**src/rtl/pp_mult_pkg.sv**
```systemverilog
// Shared types and elaboration helpers for the partial-product sequential multiplier.
package pp_mult_pkg;

   typedef enum logic [1:0] {
      IDLE = 2'd0,
      BUSY = 2'd1,
      DONE = 2'd2
   } state_t;

   function automatic int unsigned clog2(input int unsigned v);
      int unsigned r;
      int unsigned t;
      r = 0;
      t = 1;
      while (t < v) begin
         t = t << 1;
         r = r + 1;
      end
      return r;
   endfunction

   // Legal geometry: WIDTH 2..32, ROWS in {1,2,4}, WIDTH a multiple of ROWS.
   function automatic bit rows_legal(input int unsigned width, input int unsigned rows);
      return (width >= 2) && (width <= 32) &&
             ((rows == 1) || (rows == 2) || (rows == 4)) &&
             ((width % rows) == 0);
   endfunction

endpackage

```
**src/rtl/pp_row_gen.sv**
```systemverilog
// Gated partial-product row generator: ROWS shifted (x AND y[r]) rows and their sum.
module pp_row_gen
   import pp_mult_pkg::*;
#(
   parameter int unsigned WIDTH = 8,
   parameter int unsigned ROWS  = 1,
   parameter int unsigned CNT_W = 4
) (
   input  logic [WIDTH-1:0]   i_x,
   input  logic [ROWS-1:0]    i_ybits,
   input  logic [CNT_W-1:0]   i_cnt,
   output logic [2*WIDTH-1:0] o_sum
);

   localparam int unsigned PW = 2 * WIDTH;

   logic [WIDTH-1:0] w_op [ROWS];

   // A row with a clear multiplier bit presents a constant zero operand to the adder.
   always_comb begin
      o_sum = '0;
      for (int r = 0; r < ROWS; r++) begin
         w_op[r] = i_ybits[r] ? i_x : '0;
         o_sum   = o_sum + (PW'(w_op[r]) << (int'(i_cnt) * int'(ROWS) + r));
      end
   end

endmodule

```
**src/rtl/pp_seq_mult.sv**
```systemverilog
// Iterative unsigned multiplier with zero bypass, row gating and early termination.
module pp_seq_mult
   import pp_mult_pkg::*;
#(
   parameter int unsigned WIDTH = 8,
   parameter int unsigned ROWS  = 1
) (
   input  logic               clk,
   input  logic               rst_n,
   input  logic               in_valid,
   output logic               in_ready,
   input  logic [WIDTH-1:0]   x,
   input  logic [WIDTH-1:0]   y,
   output logic               out_valid,
   input  logic               out_ready,
   output logic [2*WIDTH-1:0] product,
   output logic               busy
);

   localparam int unsigned ITER  = WIDTH / ROWS;
   localparam int unsigned CNT_W = clog2(ITER + 1);
   localparam int unsigned PW    = 2 * WIDTH;

   if (!rows_legal(WIDTH, ROWS)) begin : g_bad_geometry
      $fatal(1, "pp_seq_mult: illegal WIDTH/ROWS combination");
   end

   state_t            r_state;
   state_t            w_state_nx;
   logic [WIDTH-1:0]  r_xr;
   logic [WIDTH-1:0]  r_yr;
   logic [PW-1:0]     r_acc;
   logic [CNT_W-1:0]  r_cnt;
   logic              r_in_ready;
   logic              r_out_valid;
   logic              r_busy;
   logic [PW-1:0]     r_product;

   logic              w_accept;
   logic              w_zero;
   logic              w_last;
   logic [WIDTH-1:0]  w_yr_shift;
   logic [PW-1:0]     w_rows_sum;
   logic [PW-1:0]     w_acc_nx;
   logic              w_in_ready_nx;
   logic              w_out_valid_nx;
   logic              w_busy_nx;

   assign w_accept   = in_valid & r_in_ready & (r_state == IDLE);
   assign w_zero     = (x == '0) || (y == '0);
   assign w_yr_shift = r_yr >> ROWS;
   assign w_last     = (w_yr_shift == '0) || (r_cnt == CNT_W'(ITER - 1));
   assign w_acc_nx   = r_acc + w_rows_sum;

   pp_row_gen #(
      .WIDTH (WIDTH),
      .ROWS  (ROWS),
      .CNT_W (CNT_W)
   ) u_row_gen (
      .i_x     (r_xr),
      .i_ybits (r_yr[ROWS-1:0]),
      .i_cnt   (r_cnt),
      .o_sum   (w_rows_sum)
   );

   // State register
   always_ff @(posedge clk or negedge rst_n) begin
      if (!rst_n) r_state <= IDLE;
      else        r_state <= w_state_nx;
   end

   // Next-state logic
   always_comb begin
      w_state_nx = r_state;
      case (r_state)
         IDLE:    if (w_accept) w_state_nx = w_zero ? DONE : BUSY;
         BUSY:    if (w_last) w_state_nx = DONE;
         DONE:    if (out_ready) w_state_nx = IDLE;
         default: w_state_nx = IDLE;
      endcase
   end

   // Output decode from next state; registered below so flags line up with the state.
   always_comb begin
      w_in_ready_nx  = 1'b0;
      w_out_valid_nx = 1'b0;
      w_busy_nx      = 1'b0;
      case (w_state_nx)
         IDLE:    w_in_ready_nx  = 1'b1;
         BUSY:    w_busy_nx      = 1'b1;
         DONE:    w_out_valid_nx = 1'b1;
         default: w_in_ready_nx  = 1'b0;
      endcase
   end

   // Datapath and registered flags; operands only sampled on an accept edge.
   always_ff @(posedge clk or negedge rst_n) begin
      if (!rst_n) begin
         r_xr        <= '0;
         r_yr        <= '0;
         r_acc       <= '0;
         r_cnt       <= '0;
         r_in_ready  <= 1'b0;
         r_out_valid <= 1'b0;
         r_busy      <= 1'b0;
         r_product   <= '0;
      end else begin
         r_in_ready  <= w_in_ready_nx;
         r_out_valid <= w_out_valid_nx;
         r_busy      <= w_busy_nx;
         case (r_state)
            IDLE: begin
               if (w_accept) begin
                  r_xr  <= x;
                  r_yr  <= y;
                  r_acc <= '0;
                  r_cnt <= '0;
                  if (w_zero) r_product <= '0;
               end
            end
            BUSY: begin
               r_acc <= w_acc_nx;
               r_yr  <= w_yr_shift;
               r_cnt <= r_cnt + CNT_W'(1);
               if (w_last) r_product <= w_acc_nx;
            end
            default: ;
         endcase
      end
   end

   assign in_ready  = r_in_ready;
   assign out_valid = r_out_valid;
   assign busy      = r_busy;
   assign product   = r_product;

endmodule

```
**config.mk**
```make
export PLATFORM = asap7
export DESIGN_NAME = pp_seq_mult
export DESIGN_NICKNAME = d
export VERILOG_FILES = /design/src/rtl/pp_mult_pkg.sv /design/src/rtl/pp_row_gen.sv /design/src/rtl/pp_seq_mult.sv
export SDC_FILE = /design/constraint.sdc
export NUM_CORES = 1
export LEC_CHECK = 0
export BUFFER_PORTS_ARGS = -buffer_cell BUFx2_ASAP7_75t_R
export CAP_MARGIN = 40
export CELL_PAD_IN_SITES_DETAIL_PLACEMENT = 1
export CELL_PAD_IN_SITES_GLOBAL_PLACEMENT = 1
export CORE_UTILIZATION = 51
export CORNER = TC
export DETAILED_ROUTE_END_ITERATION = 16
export PLACE_DENSITY = 0.93
export SYNTH_ARGS = -nofsm -noshare
export SYNTH_HDL_FRONTEND = slang
export SYNTH_SLANG_ARGS = --single-unit
```
**constraint.sdc**
```tcl
# times in ps, capacitances in fF
create_clock -name clk -period 1050 [get_ports clk]
set_clock_uncertainty 15 [all_clocks]
set_input_delay 315 -clock clk [delete_from_list [all_inputs] [get_ports clk]]
set_output_delay 315 -clock clk [all_outputs]
set_load 0.5 [all_outputs]
```
==> results of run 1 <==
[cell type report]
cell class / count / share of cell area [%]
Clock buffer: 6 / 1.014
Tie cell: 55 / 3.414
Multi-Input combinational cell: 338 / 54.52
Inverter: 55 / 3.517
Clock inverter: 2 / 0.6207
Tap cell: 82 / 3.393
Timing Repair Buffer: 38 / 3.931
Sequential cell: 55 / 29.59
[worst max-delay path: stages]
cell	delay (ps)
BUFx2	13
AND4x1	129
OA21x2	48
OA21x2	49
INVx1	57
OR3x1	45
OAI21x1	10
[per-layer routing]
metal / share of wire, % / vias to the layer above / track usage, %
M6: 0 / 0 / 0
M3: 57 / 231 / 23.85
M5: 2.1 / 0 / 2.179
M4: 7.1 / 25 / 2.034
M2: 34 / 2705 / 20.18
M1: - / 1758 / -
M7: 0 / - / 0
[registers in the layout, indices dropped and copies added, names as in the netlist]
signal and flops:
r_yr 8, busy 1, r_cnt 4, r_xr 8, product 16, out_valid 1
r_acc 16, in_ready 1
[report_power, final]
part	internal, mW	switching [mW]	leakage (nW)
Sequential	0.0888	0.0335	8.74
Combinational	0.134	0.159	41.6
Clock	0.0141	0.0227	1.18
[kinds of logic (layout without fill, tap and decap cells)]
group,count (synthesis),after routing,synth area share (%)
XOR/XNOR,30,30,7.566
AND/OR/NAND/NOR,145,145,20.76
adder cells (fa/ha/maj),16,16,3.282
flip-flops,55,55,32.59
other,1,55,0.06837
buffers and inverters,79,101,7.293
AO/OA/AOI/OAI,147,147,28.44
[path summary, 6_finish.rpt]
check / startpoint / to / slack, ps / depth (start not counted)
setup / recovery: in_valid / product[5]$_DFFE_PN0P_ / 402 / 7
hold / removal: product[5]$_DFFE_PN0P_ / product[5]$_DFFE_PN0P_ / 42 / 1
setup reg to reg: r_cnt[0]$_DFFE_PN0P_ / r_acc[14]$_DFFE_PN0P_ / 473 / 10
hold reg to reg: product[5]$_DFFE_PN0P_ / product[5]$_DFFE_PN0P_ / 42 / 1
max in group asynchronous: rst_n / r_cnt[0]$_DFFE_PN0P_ / 680 / 1
min in group asynchronous: rst_n / product[15]$_DFFE_PN0P_ / 282 / 1
[through the flow]
stage | cell area (um^2) | power [mW] | hold slack, ps | instances | utilization (%)
2_1_floorplan | 66.34 | 0.3828 | 39.75 | 527 | -
3_3_place_gp | 69.31 | 0.4073 | 42.05 | 623 | 56.29
3_5_place_dp | 69.31 | 0.4145 | 43.65 | 623 | 56.29
4_1_cts | 70.47 | 0.4508 | 41.94 | 631 | 57.22
5_1_grt | 70.47 | 0.4677 | 44.52 | 631 | 57.22
6_report | 70.47 | 0.4515 | 41.96 | 631 | 57.22
[cells in the final DEF, fill, tap and decap left out, types with 14 or more instances in the layout]
cell,instances
OAI21x1,14
OR3x1,15
INVx1,52
AOI21x1,15
NAND2x1,31
AO21x1,32
NOR2x1,23
XNOR2x2,28
BUFx2,38
AND2x2,32
MAJx2,16
DFFASRHQNx1,55
OA211x2,21
TIEHIx1,55
AND3x1,15
==> results.cfg, run 1 <==
[power]
ir_drop_uv = 2687
power_density_nw_per_um2 = 6407
leakagePower_nw = 51.51

[die]
dieArea_um2 = 174.2
fp.dieH_um = 13.20
rows = 41
die-width_um = 13.20
top_level_ports = 39
core_area_um2 = 123.1
start_util_pct = 51.95

[routing]
drt-m2-wl_um = 485
drtIter0Drc = 92
dr_wl_m3_um = 808
viasPerCell = 7.479
first_pass_iters = 3
ant_nets = 0
drc = 0
wire_per_inst_um = 2.260
vias = 4719
dr_wl_m4_um = 101
wirelength_mm = 1.426

[timing]
finalSetupTns_ps = 0
hold_viol_final = 0
fin_ws_ps = 401.9
fmax_ghz = 1.543
tightest_slew_ps = 258.7
rsz0062_at_grt = no
fin_crit_ps = 648.1
maxSlewHeadroom_pct = 19.16
setup_violations = 0
period_share_pct = 61.72
slew_violations = 0

[critical_path]
required_ps = 1077
start_kind = primary input
worstPathArrival_ps = 675
crit_fanout = 32
crit_path_end_kind = flop
critPathKind = in2reg

[grt]
grt_max_degree = 56
grt_pass1_wl_mm = 2.277
grtUsageTotal_pct = 10.03
first_global_vias = 4627
overflow = 0

[yosys]
yosys.area.top_type = DFFASRHQNx1
synth_common_cells = DFFASRHQNx1, INVx1, AND2x2, AO21x1, NAND2x1
synth_cell_types = 44
yosys.area.top_type_share_pct = 32.59
synth-seq-area-share_pct = 32.59
syn_area_per_cell_um2 = 0.1353
yosys_warnings = 1
netlist_instances = 473
synthTopCellsByArea = DFFASRHQNx1, XNOR2x2, AND2x2
ys.flop_type = DFFASRHQNx1
synthesis.area_um2 = 63.98
yosysMostFrequentCell = DFFASRHQNx1
async_flop_share_pct = 100.0
synth-seq-cells = 55

[cts]
clock-sinks = 55
post_cts.repair.setup_buffers = 0
cts_resized = 0
numCtsBuffers = 5
clock_path_buffers = 2
htree_levels = 2
clkSlewWorstSetupHoldPaths_ps = 32
root_buffer = BUFx4
insertion_delay_ps = 63
holdBufCountCts = 0
cts_tree = done

[placement]
port_buffers = 38
gp_congestion = 0.5543
place_hpwl_mm = 1.095
dp_slack_ps = 333.7

[hold_path]
hp-class = reg2reg

[layout]
antenna_cells = 0
area_growth_syn_to_layout_pct = 10.14
multi_input_area_um2 = 38.42
drive_gt1_share_pct = 33.33
register_area_um2 = 20.85
num-fill-cells = 898
final_nets = 568

[job]
cap_violations = 0

[outcome]
status = finished, final reports clean
No activity file was read; power rests on OpenSTA's default activity.
==> run 2, diff against run 1 <==
--- a/config.mk
+++ b/config.mk
@@ -9,10 +9,10 @@
 export CAP_MARGIN = 40
 export CELL_PAD_IN_SITES_DETAIL_PLACEMENT = 1
 export CELL_PAD_IN_SITES_GLOBAL_PLACEMENT = 1
-export CORE_UTILIZATION = 51
+export CORE_UTILIZATION = 49
 export CORNER = TC
 export DETAILED_ROUTE_END_ITERATION = 16
-export PLACE_DENSITY = 0.93
+export PLACE_DENSITY = 0.9
 export SYNTH_ARGS = -nofsm -noshare
 export SYNTH_HDL_FRONTEND = slang
 export SYNTH_SLANG_ARGS = --single-unit
==> constraint.sdc (replaced) <==
# times in ps, capacitances in fF
create_clock -name clk -period 640 [get_ports clk]
set_clock_uncertainty 15 [all_clocks]
set_input_delay 192 -clock clk [delete_from_list [all_inputs] [get_ports clk]]
set_output_delay 192 -clock clk [all_outputs]
set_load 0.5 [all_outputs]
==> results.cfg, run 2 (synthesis results as in run 1) <==
[critical_path]
worstPathArrival_ps = 540
critPathKind = reg2reg
start_kind = flop
ff2ff_path_depth = 11
cp_slowest_cell = DFFASRHQNx1
r2r-start = r_cnt[0]$_DFFE_PN0P_
critPathMaxStageDelay_ps = 61
r2r_end = r_acc[12]$_DFFE_PN0P_
path_cells = BUFx3 -> INVx1 -> AOI21x1 -> AOI22x1 -> XNOR2x2 -> AO211x2 -> AO221x2 -> AOI211x1 -> AO21x1 -> XNOR2x1 -> AO32x1
r2r_setup_slack_ps = 128
crit_path_end_kind = flop
required_ps = 668
crit_fanout = 20

[cts]
htree_levels = 2
holdBufCountCts = 0
root_buffer = BUFx4
numCtsBuffers = 5
cts_tree = done
clkSlewWorstSetupHoldPaths_ps = 32
clock_path_buffers = 2
cts_resized = 0
clock-sinks = 55
post_cts.repair.setup_buffers = 0
insertion_delay_ps = 62

[hold_path]
hold_start = product[5]$_DFFE_PN0P_
holdPathStages = 1
hp-class = reg2reg
min_to = product[5]$_DFFE_PN0P_

[routing]
ant_nets = 0
wire_per_inst_um = 2.254
viasPerCell = 7.406
first_pass_iters = 4
wirelength_mm = 1.438
vias = 4725
drc = 0
drtIter0Drc = 146

[timing]
tightest_slew_ps = 166.8
maxSlewHeadroom_pct = 47.88
finalSetupTns_ps = 0
slew_violations = 0
hold_viol_final = 0
period_share_pct = 79.97
rsz0062_at_grt = no
fin_crit_ps = 511.8
fmax_ghz = 1.954
setup_violations = 0

[grt]
grt_max_degree = 38
overflow = 0
grt_use_m2_pct = 20.49
first_global_vias = 4738
use_m3_pct = 23.53
grt_pass1_wl_mm = 2.311
grtUsageTotal_pct = 9.925
grt_use_m4_pct = 1.819
top_usage_layer = M3

[die]
start_util_pct = 49.51
fp.dieH_um = 13.43
rows = 42
die-width_um = 13.43
top_level_ports = 39
core_area_um2 = 129.2
dieArea_um2 = 180.3

[layout]
stdcell_count = 638
antenna_cells = 0
num-fill-cells = 939
area_growth_syn_to_layout_pct = 11.01
final_nets = 573
drive_gt1_share_pct = 33.94
layout_common_cells = DFFASRHQNx1, TIEHIx1, INVx1

[placement]
port_buffers = 38
place_inst = 630
place_hpwl_mm = 1.126
gp_congestion = 0.5447

[power]
power_density_nw_per_um2 = 10500
ir_drop_uv = 2503
leakagePower_nw = 52.26

[job]
cap_violations = 0

[outcome]
status = finished, final reports clean
-- run 2: worst max-delay path, delay by kind of cell, from the launching register on --
kind                      cells  cell delay [ps]
AOI/OAI and AO/OA             7              243
xor gates and xnor gates      2               72
buffers and inverters         2               97
DFF                           1               61
-- run 2: report_power, final --
group	leakage, nW	switching (mW)	internal [mW]
Clock	1.28	0.0350	0.0273
Combinational	42.2	0.269	0.221
Sequential	8.74	0.0482	0.146
Total	52.3	0.352	0.394
-- run 2: worst max-delay path by stage --
stage / from / endpoint / slack, ps / depth (start not counted)
after floorplan: y[7] / product[13]$_DFFE_PN0P_ / 188 / 8
after global placement: x[5] / product[5]$_DFFE_PN0P_ / 96 / 9
after detailed placement: x[5] / product[5]$_DFFE_PN0P_ / 90 / 9
after CTS: r_cnt[0]$_DFFE_PN0P_ / r_acc[12]$_DFFE_PN0P_ / 132 / 11
after global routing: r_cnt[0]$_DFFE_PN0P_ / r_acc[12]$_DFFE_PN0P_ / 115 / 11
final: r_cnt[0]$_DFFE_PN0P_ / r_acc[12]$_DFFE_PN0P_ / 128 / 11
-- run 2: metal layers --
metal	share of wire (%)	up-vias	wire length [um]
M7	0	-	0
M6	0	0	0
M5	1.7	0	24
M4	7.4	31	106
M3	56	232	803
M2	35	2693	504
M1	-	1769	-
-- run 2: area by class of cell --
class / count / area (um^2) / share of cell area, %
multi-input combinational: 338 / 38.42 / 54.10
sequential: 55 / 20.85 / 29.36
timing repair buffer: 43 / 3.208 / 4.517
inverter: 55 / 2.479 / 3.490
tap: 84 / 2.449 / 3.449
tie: 55 / 2.406 / 3.387
clock buffer: 7 / 0.8894 / 1.252
clock inverter: 1 / 0.3208 / 0.4517
-- run 2: through the flow --
stage | area (um^2) | util [%] | setup WS [ps] | power (mW) | hold slack (ps)
after floorplan | 66.34 | - | 188.3 | 0.6281 | 39.75
after global placement | 69.81 | 54.03 | 96.39 | 0.6725 | 42.13
after detailed placement | 69.81 | 54.03 | 89.94 | 0.6848 | 42.47
after CTS | 71.02 | 54.96 | 131.8 | 0.7449 | 40.84
after global routing | 71.02 | 54.96 | 114.5 | 0.7740 | 43.13
final | 71.02 | 54.96 | 128.2 | 0.7458 | 40.27
==> run 3, diff against run 2 <==
==> constraint.sdc (replaced) <==
# times in ps, capacitances in fF
create_clock -name clk -period 530 [get_ports clk]
set_clock_uncertainty 15 [all_clocks]
set_input_delay 159 -clock clk [delete_from_list [all_inputs] [get_ports clk]]
set_output_delay 159 -clock clk [all_outputs]
set_load 0.5 [all_outputs]
==> results.cfg, run 3 (synthesis results as in run 1) <==
[outcome]
status = finished, final reports clean

[routing]
wire_per_inst_um = 2.245
drtIter0Drc = 109
viasPerCell = 7.307
first_pass_iters = 4
dr_wl_m3_um = 819
ant_nets = 0
vias = 4713
wirelength_mm = 1.448
drc = 0
drt-m2-wl_um = 490
top_layer = M5
dr_wl_m4_um = 105

[cts]
root_buffer = BUFx4
clock-sinks = 55
clkSlewWorstSetupHoldPaths_ps = 30
insertion_delay_ps = 62
clock_path_buffers = 2
cts_tree = done
htree_levels = 2
cts_resized = 0
holdBufCountCts = 0
post_cts.repair.setup_buffers = 0
numCtsBuffers = 5

[critical_path]
required_ps = 561
cpLargestDelayFamily = simple AND/OR/NAND/NOR gates
critPathMaxStageDelay_ps = 59
cp_slowest_cell = DFFASRHQNx1
ff2ff_path_depth = 11
critPathBufInv = 3
crit_fanout = 22
crit_path_end_kind = flop
critPathKind = reg2reg
r2r_end = r_acc[13]$_DFFE_PN0P_
path_cells = BUFx3 -> INVx1 -> OR5x1 -> OA211x2 -> OA22x2 -> XNOR2x1 -> OR2x2 -> OR3x1 -> INVx1 -> AND4x1 -> OR3x1
r2r-start = r_cnt[1]$_DFFE_PN0P_
r2r_setup_slack_ps = 59
start_kind = flop
worstPathArrival_ps = 502

[die]
fp.dieH_um = 13.43
die-width_um = 13.43
top_level_ports = 39
start_util_pct = 49.51
core_area_um2 = 129.2
dieArea_um2 = 180.3
rows = 42

[timing]
hold_viol_final = 0
maxSlewHeadroom_pct = 19.06
setup_violations = 0
fin_ws_ps = 59.11
rsz0062_at_grt = no
fin_crit_ps = 470.9
fmax_ghz = 2.124
tightest_slew_ps = 259.0
finalSetupTns_ps = 0
slew_violations = 0
period_share_pct = 88.85

[power]
leakagePower_nw = 53.05
ir_drop_uv = 3227
power_uw = 904.3
power_density_nw_per_um2 = 12690

[layout]
layout_common_cells = DFFASRHQNx1, TIEHIx1, INVx1
antenna_cells = 0
drive_gt1_share_pct = 34.76
stdcell_count = 645
final_nets = 580
final_core_util_pct = 55.17
num-fill-cells = 939
area_growth_syn_to_layout_pct = 11.42

[grt]
grtUsageTotal_pct = 10.15
overflow = 0
grt_pass1_wl_mm = 2.318
first_global_vias = 4640
grt_max_degree = 56

[hold_path]
hold_start = product[8]$_DFFE_PN0P_
holdPathStages = 1
min_to = product[8]$_DFFE_PN0P_
hp-class = reg2reg

[placement]
gp_congestion = 0.5834
port_buffers = 38
place_hpwl_mm = 1.158
place_inst = 637
dp_slack_ps = 67.61

[job]
cap_violations = 0
run 3: cell count changes in the layout (fill, tap and decap cells not counted), sizes merged:
cell and change:
INV +1, CKINVDC -1, BUF +7
run 3: how the worst max path moves through the flow:
stage	startpoint	to	slack [ps]	depth (start not counted)
floorplan	r_cnt[0]$_DFFE_PN0P_	r_acc[9]$_DFFE_PN0P_	103	12
global placement	r_cnt[1]$_DFFE_PN0P_	r_acc[13]$_DFFE_PN0P_	74	11
detailed placement	r_cnt[1]$_DFFE_PN0P_	r_acc[12]$_DFFE_PN0P_	68	11
CTS	r_cnt[1]$_DFFE_PN0P_	r_acc[13]$_DFFE_PN0P_	67	11
global route	r_cnt[1]$_DFFE_PN0P_	r_acc[13]$_DFFE_PN0P_	52	11
finish	r_cnt[1]$_DFFE_PN0P_	r_acc[13]$_DFFE_PN0P_	59	11
run 3: metrics by stage:
step | hold slack [ps] | cell area [um^2]
floorplan | 39.75 | 66.34
global placement | 41.80 | 70.42
detailed placement | 43.71 | 70.42
CTS | 42.52 | 71.28
global route | 45.19 | 71.28
finish | 42.16 | 71.28
run 3: final cells by class:
type	count	area, um^2	area share, %
tap	84	2.449	3.436
clock buffer	7	0.7582	1.064
tie	55	2.406	3.375
timing repair buffer	50	3.820	5.359
inverter	55	2.479	3.477
multi-input combinational	338	38.42	53.90
sequential	55	20.85	29.25
clock inverter	1	0.1021	0.1432
run 3: routing by layer:
metal / vias to the layer above / track usage [%]
M1: 1782 / -
M2: 2656 / 20.02
M3: 242 / 23.99
M4: 33 / 2.330
M5: 0 / 2.367
M6: 0 / 0
M7: - / 0
run 3: where the power goes:
group / switching [mW] / internal, mW / total (mW)
sequential: 0.0453 / 0.176 / 0.221
combinational: 0.340 / 0.275 / 0.616
clock: 0.0407 / 0.0266 / 0.0673
total: 0.426 / 0.478 / 0.904
